===== config.mk =====
export PLATFORM = ihp-sg13g2
export DESIGN_NAME = seq_multibyte_adder
export DESIGN_NICKNAME = d
export VERILOG_FILES = /design/src/rtl/seq_adder_pkg.sv /design/src/rtl/seq_multibyte_adder_rca8.sv /design/src/rtl/seq_multibyte_adder.sv
export SDC_FILE = /design/constraint.sdc
export NUM_CORES = 1
export LEC_CHECK = 0
export ABC_CLOCK_PERIOD_IN_PS = 2700
export BUFFER_PORTS_ARGS = -buffer_cell sg13g2_buf_2
export CAP_MARGIN = 20
export CORE_MARGIN = 35
export CORE_UTILIZATION = 58
export DETAILED_ROUTE_END_ITERATION = 8
export PLACE_DENSITY = 0.91
export SLEW_MARGIN = 40
export SYNTH_ARGS = -nofsm -noshare
export SYNTH_HDL_FRONTEND = slang
export SYNTH_HIERARCHICAL = 1
export SYNTH_SLANG_ARGS = --single-unit

===== constraint.sdc =====
create_clock -name clk -period 2.7 [get_ports clk]
set_clock_uncertainty 0.15 [all_clocks]
set_input_delay 0.135 -clock clk [delete_from_list [all_inputs] [get_ports clk]]
set_output_delay 0.135 -clock clk [all_outputs]
set_load 0.03 [all_outputs]

===== src/rtl/seq_adder_pkg.sv =====
// Shared types and constants for the sequential multi-byte adder.
package seq_adder_pkg;

  typedef enum logic [1:0] {
    IDLE = 2'd0,
    RUN  = 2'd1,
    DONE = 2'd2
  } state_t;

  localparam int BYTE_W = 8;

  // Byte counter width; never narrower than one bit.
  function automatic int cnt_width(input int nbytes);
    return (nbytes > 1) ? $clog2(nbytes) : 1;
  endfunction

endpackage


===== src/rtl/seq_multibyte_adder_rca8.sv =====
// 8-bit ripple-carry adder slice (RCA8), the shared datapath of the sequential adder.
module RCA8 (
  input  logic [7:0] A1,
  input  logic [7:0] A2,
  input  logic       in,
  output logic [7:0] S,
  output logic       C
);

  logic [8:0] w_c;

  assign w_c[0] = in;

  for (genvar g = 0; g < 8; g++) begin : g_fa
    assign S[g]     = A1[g] ^ A2[g] ^ w_c[g];
    assign w_c[g+1] = (A1[g] & A2[g]) | (w_c[g] & (A1[g] ^ A2[g]));
  end

  assign C = w_c[8];

endmodule


===== src/rtl/seq_multibyte_adder.sv =====
// NBYTES*8-bit add/sub, one byte per clock through a single RCA8 slice, LSB first.
// Define SEQ_ADDER_OVF_EN to add the registered signed-overflow output ovf.
module seq_multibyte_adder
  import seq_adder_pkg::*;
#(
  parameter int NBYTES = 4,
  parameter int W      = BYTE_W * NBYTES
) (
  input  logic         clk,
  input  logic         rst_n,
  input  logic         in_valid,
  output logic         in_ready,
  input  logic [W-1:0] a,
  input  logic [W-1:0] b,
  input  logic         cin,
  input  logic         sub,
  output logic         out_valid,
  input  logic         out_ready,
  output logic [W-1:0] sum,
  output logic         cout
`ifdef SEQ_ADDER_OVF_EN
  ,
  output logic         ovf
`endif
);

  localparam int CNT_W = cnt_width(NBYTES);

  state_t             r_state;
  state_t             w_state_nxt;
  logic [W-1:0]       r_opa;
  logic [W-1:0]       r_opb;
  logic [W-1:0]       r_sum;
  logic [CNT_W-1:0]   r_cnt;
  logic               r_carry;
  logic               r_cout;
  logic [BYTE_W-1:0]  w_a_byte;
  logic [BYTE_W-1:0]  w_b_byte;
  logic [BYTE_W-1:0]  w_s;
  logic               w_c;
  logic               w_last;

  assign w_a_byte = r_opa[BYTE_W*r_cnt +: BYTE_W];
  assign w_b_byte = r_opb[BYTE_W*r_cnt +: BYTE_W];
  assign w_last   = (r_cnt == CNT_W'(NBYTES - 1));

  RCA8 u_slice (
    .A1 (w_a_byte),
    .A2 (w_b_byte),
    .in (r_carry),
    .S  (w_s),
    .C  (w_c)
  );

  always_ff @(posedge clk) begin
    if (!rst_n) r_state <= IDLE;
    else        r_state <= w_state_nxt;
  end

  always_comb begin
    w_state_nxt = r_state;
    case (r_state)
      IDLE:    if (in_valid)  w_state_nxt = RUN;
      RUN:     if (w_last)    w_state_nxt = DONE;
      DONE:    if (out_ready) w_state_nxt = IDLE;
      default:                w_state_nxt = IDLE;
    endcase
  end

  always_ff @(posedge clk) begin
    if (!rst_n) begin
      r_opa   <= '0;
      r_opb   <= '0;
      r_sum   <= '0;
      r_cnt   <= '0;
      r_carry <= 1'b0;
      r_cout  <= 1'b0;
    end else begin
      case (r_state)
        IDLE: if (in_valid) begin
          // Subtraction is A + ~B + 1: invert B once here and seed the carry.
          r_opa   <= a;
          r_opb   <= sub ? ~b : b;
          r_carry <= sub ? 1'b1 : cin;
          r_cnt   <= '0;
          r_sum   <= '0;
        end
        RUN: begin
          r_sum[BYTE_W*r_cnt +: BYTE_W] <= w_s;
          r_carry <= w_c;
          if (w_last) begin
            r_cout <= w_c;
            r_cnt  <= '0;
          end else begin
            r_cnt  <= r_cnt + 1'b1;
          end
        end
        default: ;
      endcase
    end
  end

`ifdef SEQ_ADDER_OVF_EN
  logic r_ovf;
  logic w_c_msb;

  // Carry into the top bit recovered from that bit's sum: s ^ a ^ b.
  assign w_c_msb = w_s[BYTE_W-1] ^ w_a_byte[BYTE_W-1] ^ w_b_byte[BYTE_W-1];

  always_ff @(posedge clk) begin
    if (!rst_n)                        r_ovf <= 1'b0;
    else if (r_state == RUN && w_last) r_ovf <= w_c_msb ^ w_c;
  end

  assign ovf = r_ovf;
`endif

  assign in_ready  = (r_state == IDLE);
  assign out_valid = (r_state == DONE);
  assign sum       = r_sum;
  assign cout      = r_cout;

endmodule


After elaboration in Yosys (flattened, before gate mapping):

Cells that the tools add are included.
W data, S select, Z words.

* reduce and logical (&&, ||, !) cells: 6
* $add $sub $neg: 2
* equal/unequal tests: 6
* multiplexer cells: 14
* bitwise gates (word level): 41
* shift-type cells: 4

Operator list (number)
* $mux W32: 2
* $pmux W32 S2: 1
* $shiftx A32 B6 Y8: 2
* $neg A5 Y34: 1
* $shift A8 B34 Y32 const A: 1
* $shiftx A8 B34 Y32: 1
* $bwmux W32: 1
* $not A32 Y32: 1
* $and A1 B1 Y1: 16
* $xor A1 B1 Y1: 16
* $mux W2: 5
* $or A1 B1 Y1: 8
* $pmux W2 S3: 1
* $reduce_and A2 Y1: 3
* $eq A2 B2 Y1 const B: 2
* $ne A2 B2 Y1 const B: 2
* $pmux W2 S2: 1
* $reduce_and A3 Y1: 1
* $add A2 B1 Y2 const B: 1
* $eq A2 B1 Y1 const B: 1
* $logic_not A2 Y1: 1
* $mux W1: 2
* $ne A2 B1 Y1 const B: 1
* $pmux W1 S2: 1
* $reduce_bool A2 Y1: 1

* output and inout bits: 35
* register bits: 102

Logic depth before layout (Yosys ltp):

Gate-level depths: netlist of run 1.

* depth in word-level cells: 20
* gate-level depth with buffers: 12

By module:

Netlist of run 1, hierarchy kept.

Modules (own cells, without submodules)
* seq_multibyte_adder: area each 10596.0 µm², cells each 555, seq. area each 4996.9 µm², instances 1
* RCA8: area each 736.6 µm², cells each 70, seq. area each 0.0 µm², instances 1

Worst setup path before layout of run 1:

No wires, ideal clock.

* kind: reg-to-reg
* from: register r_cnt[0]
* to: register r_sum[15] (netlist: sum[15])
* cell stages (with the launch flop): 13
* slack: 0.720 ns
* buffers on the path: 3
* data arrival time: 1.714 ns
* library setup time: 0.117 ns
* path through: dfrbpq_1 buf_8 buf_4 mux4_1 buf_8 nor3_1 or4_1 a22oi_1 o21ai_1 xnor2_1 and2_1 and3_1 a21o_1

* elaborated cells on any way between the ends: 44
* classes of those cells: add/sub: 1; shift: 4; mux: 2; bitwise: 37

RTL lines
* from (decl): RTL line seq_multibyte_adder.sv:34 `logic [CNT_W-1:0] r_cnt;`
* from (signal assigned): RTL line seq_multibyte_adder.sv:95 `r_cnt <= r_cnt + 1'b1;`
* $shiftx A32 B6 Y8 *: RTL line seq_multibyte_adder.sv:44 `assign w_b_byte = r_opb[BYTE_W*r_cnt +: BYTE_W];`
* net w_b_byte[2]: RTL line seq_multibyte_adder.sv:38 `logic [BYTE_W-1:0] w_b_byte;`
* $xor A1 B1 Y1: RTL line seq_multibyte_adder_rca8.sv:16 `assign w_c[g+1] = (A1[g] & A2[g]) | (w_c[g] & (A1[g] ^ A2[g]));`
* $and A1 B1 Y1: RTL line seq_multibyte_adder_rca8.sv:16
* $or A1 B1 Y1 *: RTL line seq_multibyte_adder_rca8.sv:16
* $and A1 B1 Y1 *: RTL line seq_multibyte_adder_rca8.sv:16
* $or A1 B1 Y1 *: RTL line seq_multibyte_adder_rca8.sv:16
* $and A1 B1 Y1 *: RTL line seq_multibyte_adder_rca8.sv:16
* (+2 left out)
* $or A1 B1 Y1 *: RTL line seq_multibyte_adder_rca8.sv:16
* $and A1 B1 Y1 *: RTL line seq_multibyte_adder_rca8.sv:16
* $or A1 B1 Y1 *: RTL line seq_multibyte_adder_rca8.sv:16
* $xor A1 B1 Y1 *: RTL line seq_multibyte_adder_rca8.sv:15 `assign S[g] = A1[g] ^ A2[g] ^ w_c[g];`
* net w_s[7]: RTL line seq_multibyte_adder.sv:39 `logic [BYTE_W-1:0] w_s;`
* $shiftx A8 B34 Y32 *: RTL line seq_multibyte_adder.sv:89 `r_sum[BYTE_W*r_cnt +: BYTE_W] <= w_s;`
* $bwmux W32 *: RTL line seq_multibyte_adder.sv:89
* $pmux W32 S2 *: RTL line seq_multibyte_adder.sv:79 `case (r_state)`
* to (signal, indexed assignment): RTL line seq_multibyte_adder.sv:89
* to (decl): RTL line seq_multibyte_adder.sv:33 `logic [W-1:0] r_sum;`

Mark *: on every way through the listed nets, which the timed path passes. The rest lies on a longest branch.
A chain may end at the register's enable or synchronous reset.

Final worst setup path of run 1:

* from: register r_cnt[1]
* to: register r_sum[15] (netlist: sum[15])

* longest elaborated chain between the ends: 20
* elaborated cells on any way between the ends: 44
* classes of those cells: add/sub: 1; shift: 4; mux: 2; bitwise: 37

RTL lines (RTL line)
* $shiftx A32 B6 Y8 *: seq_multibyte_adder.sv:44
* net w_b_byte[0]: seq_multibyte_adder.sv:38
* $xor A1 B1 Y1: seq_multibyte_adder_rca8.sv:16
* $and A1 B1 Y1: seq_multibyte_adder_rca8.sv:16
* $or A1 B1 Y1 *: seq_multibyte_adder_rca8.sv:16
* $and A1 B1 Y1 *: seq_multibyte_adder_rca8.sv:16
* $or A1 B1 Y1 *: seq_multibyte_adder_rca8.sv:16
* $and A1 B1 Y1 *: seq_multibyte_adder_rca8.sv:16
* (+6 left out)
* $or A1 B1 Y1 *: seq_multibyte_adder_rca8.sv:16
* $and A1 B1 Y1 *: seq_multibyte_adder_rca8.sv:16
* $or A1 B1 Y1 *: seq_multibyte_adder_rca8.sv:16
* $xor A1 B1 Y1 *: seq_multibyte_adder_rca8.sv:15
* net w_s[7]: seq_multibyte_adder.sv:39
* $shiftx A8 B34 Y32 *: seq_multibyte_adder.sv:89
* $bwmux W32 *: seq_multibyte_adder.sv:89
* $pmux W32 S2 *: seq_multibyte_adder.sv:79

Marks and branches as above.

==> results of run 1 <==
metrics by stage:
step | cell area (um^2) | utilization [%] | std cells | worst slack [ns] | hold WS, ns
2_1_floorplan | 12100 | - | 726 | 0.720 | 0.0894
3_3_place_gp | 12400 | 65.1 | 845 | 0.581 | 0.137
3_5_place_dp | 12400 | 65.1 | 845 | 0.507 | 0.140
4_1_cts | 14100 | 74.2 | 929 | 0.496 | 0.00539
5_1_grt | 14100 | 74.2 | 929 | 0.314 | 0.0193
6_report | 14100 | 74.2 | 929 | 0.429 | 0.0134
worst min-delay path, cell delays in order:
cell	delay, ns
sg13g2_buf_2	0.06
sg13g2_xor2_1	0.06
sg13g2_nor3_1	0.12
sg13g2_nor3_1	0.06
flip-flops by register name, indices dropped and copies added (netlist names):
| register | flops |
|---|---|
| sum | 32 |
| r_carry | 1 |
| r_opa | 32 |
| r_cnt | 2 |
| r_state | 2 |
| cout | 1 |
| r_opb | 32 |
cells in the mapped netlist, types with 12 or more instances:
| library cell | count | area [um^2] |
|---|---|---|
| sg13g2_a21o_1 | 33 | 419 |
| sg13g2_a21oi_1 | 69 | 626 |
| sg13g2_a221oi_1 | 26 | 377 |
| sg13g2_and2_1 | 23 | 209 |
| sg13g2_buf_1 | 16 | 116 |
| sg13g2_buf_2 | 14 | 127 |
| sg13g2_buf_4 | 12 | 174 |
| sg13g2_buf_8 | 20 | 472 |
| sg13g2_dfrbpq_1 | 102 | 5000 |
| sg13g2_mux4_1 | 16 | 610 |
| sg13g2_nand2_1 | 31 | 225 |
| sg13g2_nand3_1 | 34 | 308 |
| sg13g2_nor2_1 | 12 | 87.1 |
| sg13g2_nor3_1 | 73 | 662 |
| sg13g2_o21ai_1 | 45 | 408 |
| sg13g2_xnor2_1 | 13 | 189 |
| sg13g2_xor2_1 | 34 | 494 |
area by class of cell:
type,instances,area (um^2)
Clock buffer,17,749
Multi-Input combinational cell,442,4990
Fill cell,769,4900
Timing Repair Buffer,246,2490
Sequential cell,102,5000
Tie cell,102,740
Inverter,10,90.7
Clock inverter,10,54.4
worst max path at each step:
stage | end | slack [ns] | cells past startpoint
final | sum[15]$_SDFFE_PN0P_ | 0.43 | 10
after floorplan | sum[15]$_SDFFE_PN0P_ | 0.72 | 12
after global routing | sum[15]$_SDFFE_PN0P_ | 0.31 | 11
after global placement | sum[15]$_SDFFE_PN0P_ | 0.58 | 10
after detailed placement | sum[15]$_SDFFE_PN0P_ | 0.51 | 10
after CTS | sum[15]$_SDFFE_PN0P_ | 0.50 | 10
where the power goes:
group	internal, uW	switching (uW)
Combinational	220	269
Sequential	2140	39.0
Clock	898	469
Total	3260	777
metal layers:
layer,vias up,share of wire [%]
Metal4,14,10
Metal2,2876,51
Metal5,-,0.24
Metal1,2842,-
Metal3,413,38
cells by family after synthesis:
logic type	after synthesis	synth area share, %
AOI/OAI and AO/OA	179	16.8
xor gates and xnor gates	47	6.02
buffers and inverters	80	11.8
DFF	102	44.1
muxes	16	5.38
other	1	0.0640
and+or+nand+nor	200	15.8
==> out/qor_table.md, run 1 <==
| Quantity | This run |
|---|---|
| Run status | finished with violations |
| Violations in the final reports | max-fanout violations |
| Floorplan die area | 44000 um^2 |
| Peak ir drop on the vdd network | 0.0159 V |
| Power per unit of standard cell area | 286 nW/um^2 |
| Number of global-route vias before repair | 5787 |
| Beginning of the worst hold path | b[9] |
| Post-Synthesis Cell Area | 11300 um^2 |
| Fraction of Metal3 tracks used by global routing | 11.7% |
| Root buffer cell | sg13g2_buf_8 |
| Level count of the clock H-tree | 4 |
| End of the worst register-to-register path | sum[15]$_SDFFE_PN0P_ |
| Largest net degree at the start of global routing | 17 |
| Fraction of final layout cells with drive strength greater than 1 | 13.7% |
| Number of clock sinks | 102 |
| Final WL | 29.1 mm |
| Gpl congestion | 0.543 |
| Detail Route Metal4 WL | 2.96 mm |
| Antenna violations before repair | 0 |
| Number of placed I/O pins | 105 |
| Max-cap violations | 0 |
| Number of endpoints failing setup at the final stage | 0 |
| Number of clock buffers inserted by TritonCTS | 17 |
| Number of max-fanout violations in the final report | 1 |
| RSZ-0062 raised after global routing | no |
| Average wire per cell in the routed design | 31.4 um |
| Total count of max-transition violations in the final report | 0 |
| Endpoint class of the critical path | flop |
| TritonCTS clock tree | done |
| Min-Delay Path Depth | 4 |
| Initial core utilization | 59.6% |
| Global-route wire length before repair | 43.3 mm |
| Sequential element share of the synthesized area | 44.1% |
| Count of cells along the worst register-to-register path | 10 |
| Final hold violations | 0 |
| Number of setup buffers added after CTS | 0 |
| Kind of start point of the critical path | flop |
| Worst-path clk slew | 0.03 ns |
| Count of hold buffers inserted by post-cts repair | 57 |
| Metal2 routing resource usage after global routing | 22.9% |
| Worst Path Class, Setup | reg2reg |
| Most common cell after layout, fill and taps aside | sg13g2_buf_2 |
| Most used cells in the layout excluding fill and tap cells | sg13g2_buf_2 (104), sg13g2_dfrbpq_1 (102), sg13g2_tiehi (102) |
| CP max stage cell | sg13g2_dfrbpq_1 |
| Area added between synthesis and finish | 24.5% |
| Metal4 routing resource usage after global routing | 1.17% |
| Worst Setup SP | r_cnt[1]$_SDFFE_PN0P_ |
| Max Buffers Root-to-Sink | 2 |
| Die boundary height | 210 um |
| Remaining max-slew budget at the tightest pin | 85.4% |
| Tap cell count | 0 |
| Cell count after synthesis | 625 |
| Leak Pwr | 0.419 uW |
| Maximum single-stage delay on the critical path | 0.28 ns |
| Clock latency of the later-clocked register in the worst-skew pair | 0.30 ns |
| Class of the tightest hold or removal check | in2reg |
| Area of the core | 19000 um^2 |
| Total routed wire length on the Metal2 layer | 15.0 mm |
| Fraction of the cycle the final worst path needs | 84.1% |
| Slew @ Worst Pin | 0.367 ns |
| Routed via count | 6145 |
| Detailed placement HPWL | 19.7 mm |
| Most used DFF post-synth | sg13g2_dfrbpq_1 |
| Initial DRC Count | 665 |
| Net total in the final layout | 991 |
| Number of remaining DRC errors | 0 |
| Buffering stage count on the worst path with inverters included | 1 |
| Reg2Reg Launch Point | r_cnt[1]$_SDFFE_PN0P_ |
| Count of unique library cells instantiated by Yosys | 34 |
| All-Layer GR Usage | 8.61% |
| Number of gates resized after cts | 0 |
| Detailed-router iteration count before antenna repair | 5 |
| Horizontal extent of the die | 210 um |
| Crit path required time | 2.73 ns |
| Remaining antenna violation count after routing | 0 |
| Critical Path, Cell by Cell | buf_1 > mux4_1 > nor2_1 > or3_1 > a22oi_1 > o21ai_1 > xnor2_1 > and2_1 > and3_1 > a21o_1 |
| Cell Rows | 36 |
| Setup TNS after final layout | 0 ns |
| FF+latch count, synth | 102 |
| Power consumption | 4030 uW |
| Maximum fanout along the worst path | 8 |
| Grt peak-use layer | Metal2 |
| Congestion Overflow GR | 0 |
| Diode count | 0 |
| Worst EP arrival | 2.30 ns |
| Hold Path Sink | r_opb[9]$_SDFFE_PN0P_ |
| Synth warn | 4 |
| Cell family with the largest share of critical-path delay | simple AND/OR/NAND/NOR gates |
| Final worst path period need | 2.27 ns |
| Avg Synthesized Cell Area | 18.1 um^2 |
| Flop2flop setup slack | 0.43 ns |
| Wire length on Metal3 | 11.1 mm |
| Highest clock rate | 0.440 GHz |
| Routed via count divided by cell count | 6.61 |
| # port buffers | 104 |
Power figures use the tool's default switching activity.
==> run 2: changes to the inputs <==
ABC_AREA = 1   (was not set)
ABC_CLOCK_PERIOD_IN_PS = 2170   (was 2700)
CORE_UTILIZATION = 56   (was 58)
clock period = 2.17 ns   (was 2.7 ns; I/O delays follow)
==> run 2 against run 1 <==
  * Largest power group unchanged
  * Core utilization up 6.1 points
  * Combinational power up 36%
  * First-iteration DRC count up 8.1%
  * Wire length down 5.1%
  * The run still ends with max-fanout violations unresolved
  * Worst setup slack worse by 0.38 ns
  * Hold slack better by 0.0010 ns
==> out/qor_table.md, run 2 <==
| Quantity | This run |
|---|---|
| Run status | finished with violations |
| Violations in the final reports | max-fanout violations |
| Most used DFF post-synth | sg13g2_dfrbpq_1 |
| Post-synthesis xor/xnor area fraction | 7.00% |
| Most used cells in the layout excluding fill and tap cells | sg13g2_a21oi_1 (116), sg13g2_buf_2 (108), sg13g2_tiehi (102) |
| Area fraction in and, or, nand and nor cells after synthesis | 11.0% |
| Area added between synthesis and finish | 36.7% |
| Remaining antenna violation count after routing | 0 |
| Synth warn | 4 |
| Root buffer cell | sg13g2_buf_4 |
| Initial DRC Count | 719 |
| Number of clock sinks | 102 |
| Most common cell type on the critical path | sg13g2_nand2_2 |
| Fraction of the cycle the final worst path needs | 97.9% |
| Average wire per cell in the routed design | 29.3 um |
| Highest clock rate | 0.471 GHz |
| Total routed wire length on the Metal2 layer | 14.0 mm |
| Peak ir drop on the vdd network | 0.00673 V |
| Fraction of final layout cells with drive strength greater than 1 | 17.9% |
| Sequential element share of the synthesized area | 52.4% |
| Wire length on Metal3 | 9.91 mm |
| Cell family with the largest share of critical-path delay | simple AND/OR/NAND/NOR gates |
| Number of clock buffers inserted by TritonCTS | 17 |
| FF+latch count, synth | 102 |
| Floorplan die area | 40200 um^2 |
| Number of remaining DRC errors | 0 |
| Max-cap violations | 0 |
| Detail Route Metal4 WL | 3.71 mm |
| Kind of start point of the critical path | flop |
| Routed via count divided by cell count | 5.98 |
| Worst EP arrival | 2.19 ns |
| Largest area contributor in the synthesized netlist | sg13g2_dfrbpq_1 |
| Final-layout worst hold slack | 0.0145 ns |
| Maximum single-stage delay on the critical path | 0.22 ns |
| Final hold violations | 0 |
| Count of unique library cells instantiated by Yosys | 24 |
| Routed via count | 5633 |
| Cell types with the largest area share after synthesis | sg13g2_dfrbpq_1 (52%), sg13g2_a21oi_1 (11%), sg13g2_o21ai_1 (8.0%), sg13g2_xor2_1 (6.8%), sg13g2_nand2_1 (6.7%) |
| Share of synthesized area spent on multiplexers | 0% |
| Detailed placement HPWL | 17.7 mm |
| Worst-case setup slack after placement | 0.00173 ns |
| Antenna violations before repair | 2 |
| Global-route wire length before repair | 38.8 mm |
| Number of placed I/O pins | 105 |
| Top-count cell post-synth | sg13g2_a21oi_1 |
| TritonCTS clock tree | done |
| Power per unit of standard cell area | 343 nW/um^2 |
| Cell Rows | 33 |
| Total count of max-transition violations in the final report | 0 |
| Dominant combinational cell family by area after synthesis | compound AO/OA/AOI/OAI gates |
| Maximum fanout along the worst path | 6 |
| Cell count after synthesis | 612 |
| Level count of the clock H-tree | 4 |
| Final worst path period need | 2.12 ns |
| Class of the tightest hold or removal check | in2reg |
| Die boundary height | 200 um |
| Max Buffers Root-to-Sink | 2 |
| Initial core utilization | 58.8% |
| Area of the core | 16200 um^2 |
| Remaining max-slew budget at the tightest pin | 87.2% |
| Net total in the final layout | 1002 |
| Beginning of the worst hold path | sub |
| Reg2Reg Launch Point | r_cnt[0]$_SDFFE_PN0P_ |
| Highest metal layer with signal wires | Metal5 |
| Crit path required time | 2.24 ns |
| Slew @ Worst Pin | 0.320 ns |
| Worst Slack Setup Final | 0.0464 ns |
| Number of global-route vias before repair | 5276 |
| Gpl congestion | 0.544 |
| Largest net degree at the start of global routing | 17 |
| Detailed-router iteration count before antenna repair | 4 |
| Endpoint class of the critical path | flop |
| Avg Synthesized Cell Area | 15.6 um^2 |
| Buffering stage count on the worst path with inverters included | 2 |
| Most instantiated cells after synthesis | sg13g2_a21oi_1 (117), sg13g2_dfrbpq_1 (102), sg13g2_nand2_1 (88) |
| Final WL | 27.6 mm |
| Leak Pwr | 0.315 uW |
| Clock latency of the later-clocked register in the worst-skew pair | 0.35 ns |
| Most common cell after layout, fill and taps aside | sg13g2_a21oi_1 |
| Worst Path Class, Setup | reg2reg |
| # port buffers | 104 |
| CP max stage cell | sg13g2_dfrbpq_2 |
| Post-Synthesis Cell Area | 9540 um^2 |
| Worst Setup SP | r_cnt[0]$_SDFFE_PN0P_ |
| Number of endpoints failing setup at the final stage | 0 |
| Worst-path clk slew | 0.04 ns |
| Critical Path, Cell by Cell | inv_4 > buf_4 > a21oi_1 > o21ai_1 > nand2_1 > nand2_1 > o21ai_1 > nand2_1 > nand2_2 > nand2_2 > nand2_2 > nand2_2 > nand2_2 > nand2_2 > nand2_2 > nand2_2 > nand2_2 > nand2_2 > nand3_1 > nand2_2 > nand2_1 > a21oi_1 |
| Compound-cell area share of the yosys netlist | 21.1% |
| Tap cell count | 0 |
| Horizontal extent of the die | 200 um |
| Number of max-fanout violations in the final report | 1 |
| Congestion Overflow GR | 0 |
| Area share of the leading cell type in the synthesized netlist | 52.4% |
| All-Layer GR Usage | 8.71% |
run 2: changes by cell type after synthesis, moves of 18 or more:
cell and delta:
sg13g2_o21ai_1 +39, sg13g2_a21oi_1 +48, sg13g2_inv_1 +63, sg13g2_buf_8 -18, sg13g2_and2_1 -23, sg13g2_nand3_1 -23, sg13g2_a21o_1 -33, sg13g2_nand2_1 +57
sg13g2_nor3_1 -73, sg13g2_a221oi_1 -26
run 2: timing repair:
action	4_1_cts	5_1_grt
pin swaps	0	5
hold buffers	71	0
endpoints found under the hold margin	69	0
setup buffers	0	9
gates resized for setup	2	22
endpoints found under the setup margin	8	18
run 2: final cells by class:
| class | instances | area (um^2) |
|---|---|---|
| Antenna cell | 2 | 10.9 |
| Clock buffer | 17 | 392 |
| Clock inverter | 10 | 54.4 |
| Fill cell | 560 | 3190 |
| Inverter | 77 | 459 |
| Multi-Input combinational cell | 393 | 3750 |
| Sequential cell | 102 | 5000 |
| Tie cell | 102 | 740 |
| Timing Repair Buffer | 239 | 2630 |
run 2: metrics by stage:
step	utilization (%)	instance area [um^2]	TNS (ns)	instances	total power, uW
global placement	69.4	11300	0	833	3250
finish	80.4	13000	0	942	4480
floorplan	-	10300	0	713	3100
CTS	79.3	12900	0	931	4380
global route	80.4	13000	-0.566	942	4600
detailed placement	69.4	11300	0	833	3270
run 2: worst register-to-register path, delay by kind of cell (launching register included):
family	cells	stage delay, ns
buffers and inverters	2	0.19
DFF	1	0.22
AOI/OAI and AO/OA	4	0.33
and+or+nand+nor	16	1.11
run 2: per-layer routing:
metal   global-route usage [%]  vias to the layer above
Metal3                    10.9                      405
Metal2                    23.6                     2589
Metal5                       0                        -
Metal1                       -                     2635
Metal4                    1.94                        4
run 2: worst paths after layout:
check | slack (ns) | cells past startpoint | endpoint
max | 0.05 | 22 | sum[15]$_SDFFE_PN0P_
min | 0.01 | 5 | r_carry$_SDFFE_PN0P_
max reg2reg | 0.05 | 22 | sum[15]$_SDFFE_PN0P_
min reg2reg | 0.15 | 2 | r_opb[27]$_SDFFE_PN0P_
run 2: cells by family (layout without fill, tap and decap cells):
family	count (synthesis)	count (layout)
compound gates	218	218
xor+xnor	46	46
buf+inv	116	343
flops	102	102
other cells	1	104
simple gates	129	129
run 2: power by group:
group          internal [uW]  switching (uW)
Clock                    571             502
Combinational            266             401
Sequential              2690            49.0
Total                   3520             952
==> run 3: changes to the inputs <==
BUFFER_PORTS_ARGS = -buffer_cell sg13g2_buf_1   (was -buffer_cell sg13g2_buf_2)
GPL_ROUTABILITY_DRIVEN = 0   (was not set)
==> run 3 against run 2 <==
  * The flow still finishes with violations (max-fanout violations)
  * Design area fell by 2.5%
  * Sequential share of layout area is 0.99 points higher
  * Combinational power decreased by 7.3%
  * Critical path type unchanged
==> out/qor_table.md, run 3 (same netlist as run 2, synthesis figures left out) <==
| Quantity | This run |
|---|---|
| Run status | finished with violations |
| Violations in the final reports | max-fanout violations |
| Maximum single-stage delay on the critical path | 0.24 ns |
| Internal power | 3490 uW |
| Logic gate share of total power | 14.0% |
| Final hold violations | 0 |
| Crit path required time | 2.24 ns |
| TritonCTS clock tree | done |
| Level count of the clock H-tree | 4 |
| Number of max-fanout violations in the final report | 1 |
| Fraction of final layout cells with drive strength greater than 1 | 6.42% |
| Largest net degree at the start of global routing | 17 |
| Routed via count | 5604 |
| Area added between synthesis and finish | 33.3% |
| Leak Pwr | 0.320 uW |
| Detailed placement HPWL | 17.6 mm |
| All-Layer GR Usage | 8.78% |
| Root buffer cell | sg13g2_buf_4 |
| CP max stage cell | sg13g2_dfrbpq_2 |
| Fraction of power consumed by the clock network | 24.3% |
| Final WL | 26.3 mm |
| Average wire per cell in the routed design | 28.1 um |
| Max Buffers Root-to-Sink | 2 |
| Antenna violations before repair | 0 |
| Net Switching | 936 uW |
| Fraction of the cycle the final worst path needs | 95.1% |
| Wire length on Metal3 | 9.86 mm |
| Number of global-route vias before repair | 5354 |
| Area of the core | 16200 um^2 |
| Slew @ Worst Pin | 0.298 ns |
| Initial core utilization | 58.8% |
| Class of the tightest hold or removal check | in2reg |
| Sw Ratio | 21.1% |
| Peak ir drop on the vdd network | 0.00442 V |
| Cell Rows | 33 |
| Number of clock sinks | 102 |
| Final worst path period need | 2.06 ns |
| Detailed-router iteration count before antenna repair | 7 |
| Critical Path, Cell by Cell | inv_2 > buf_2 > o21ai_1 > nand2_1 > xor2_1 > nand2_1 > nand2_2 > nand2_2 > nand2_2 > nand2_2 > nand2_2 > nand2_2 > nand2_2 > nand2_2 > nand2_2 > nand2_2 > nand2_2 > nand2_1 > nand2_1 > nor2_1 > nor3_2 |
| Worst-path clk slew | 0.04 ns |
| Routed via count divided by cell count | 5.99 |
| Setup TNS after final layout | 0 ns |
| Number of endpoints failing setup at the final stage | 0 |
| Fraction of the core area covered by cells at the end of the flow | 78.4% |
| Portion of total power attributed to sequential cells | 61.7% |
| Die boundary height | 200 um |
| Power per unit of standard cell area | 348 nW/um^2 |
| Number of placed I/O pins | 105 |
| Horizontal extent of the die | 200 um |
| Max-cap violations | 0 |
| Endpoint class of the critical path | flop |
| Net total in the final layout | 997 |
| Global-route wire length before repair | 39.1 mm |
| Number of remaining DRC errors | 0 |
| Final-layout worst hold slack | 0.0220 ns |
| Most common cell after layout, fill and taps aside | sg13g2_buf_1 |
| Remaining antenna violation count after routing | 0 |
| Kind of start point of the critical path | flop |
| Remaining max-slew budget at the tightest pin | 88.1% |
| Maximum fanout along the worst path | 8 |
| Congestion Overflow GR | 0 |
| Detail Route Metal4 WL | 3.29 mm |
| Worst EP arrival | 2.13 ns |
| Most used cells in the layout excluding fill and tap cells | sg13g2_buf_1 (161), sg13g2_a21oi_1 (117), sg13g2_tiehi (102) |
| Initial DRC Count | 425 |
| Number of clock buffers inserted by TritonCTS | 17 |
| Clock latency of the later-clocked register in the worst-skew pair | 0.35 ns |
| Floorplan die area | 40200 um^2 |
| Highest clock rate | 0.485 GHz |
| # port buffers | 104 |
| Worst Path Class, Setup | reg2reg |
| Total routed wire length on the Metal2 layer | 13.0 mm |
| Total count of max-transition violations in the final report | 0 |
| Diode count | 0 |
| Tap cell count | 0 |
| Most common cell type on the critical path | sg13g2_nand2_2 |
[run 3: path summary, 6_finish.rpt]
| kind | start | end | slack, ns | cells after the start |
|---|---|---|---|---|
| hold / removal | sub | r_opb[4]$_SDFFE_PN0P_ | 0.02 | 4 |
| setup / recovery | r_cnt[0]$_SDFFE_PN0P_ | cout$_SDFFE_PN0P_ | 0.11 | 21 |
| hold reg to reg | r_opa[10]$_SDFFE_PN0P_ | r_opa[10]$_SDFFE_PN0P_ | 0.14 | 2 |
| setup reg to reg | r_cnt[0]$_SDFFE_PN0P_ | cout$_SDFFE_PN0P_ | 0.11 | 21 |
[run 3: final cells by class]
class / instances / area, um^2
Multi-Input combinational cell: 393 / 3740
Fill cell: 606 / 3510
Timing Repair Buffer: 234 / 2330
Sequential cell: 102 / 5000
Clock inverter: 10 / 54.4
Inverter: 77 / 452
Tie cell: 102 / 740
Clock buffer: 17 / 392
[run 3: stage by stage]
step                setup slack, ns  cell area, um^2  total power [uW]  std cells
CTS                          0.0636            12700              4360        932
global route                -0.0447            12700              4570        935
finish                        0.107            12700              4430        935
floorplan                     0.265            10300              3100        713
global placement              0.225            11100              3230        838
detailed placement           0.0880            11100              3260        838
[run 3: repair_timing]
item	CTS	global route
hold endpoints to repair	72	0
cloned	0	0
resized for setup	1	12
setup buffers	0	3
pin swaps	0	3
hold buffers	67	0
setup endpoints to repair	4	20
[run 3: metal layers]
layer   up-vias  share of wire [%]  track usage (%)
Metal3      385                 38             11.7
Metal4       20                 13             1.19
Metal1     2633                  -                -
Metal5        -               0.49                0
Metal2     2566                 49             23.7
[run 3: critical path, delay by kind of cell, from the launching register on]
family                    cells  cell delay, ns
buffers and inverters         2            0.24
and+or+nand+nor              17            1.04
DFF                           1            0.24
AOI/OAI and AO/OA             1            0.12
xor gates and xnor gates      1            0.14
[run 3: power groups by stage]
stage	Sequential, uW	Clock (uW)	Combinational [uW]
3_5_place_dp	2760	0	501
3_3_place_gp	2750	0	479
5_1_grt	2740	1150	679
6_report	2740	1080	618
2_1_floorplan	2760	0	340
4_1_cts	2730	1050	578
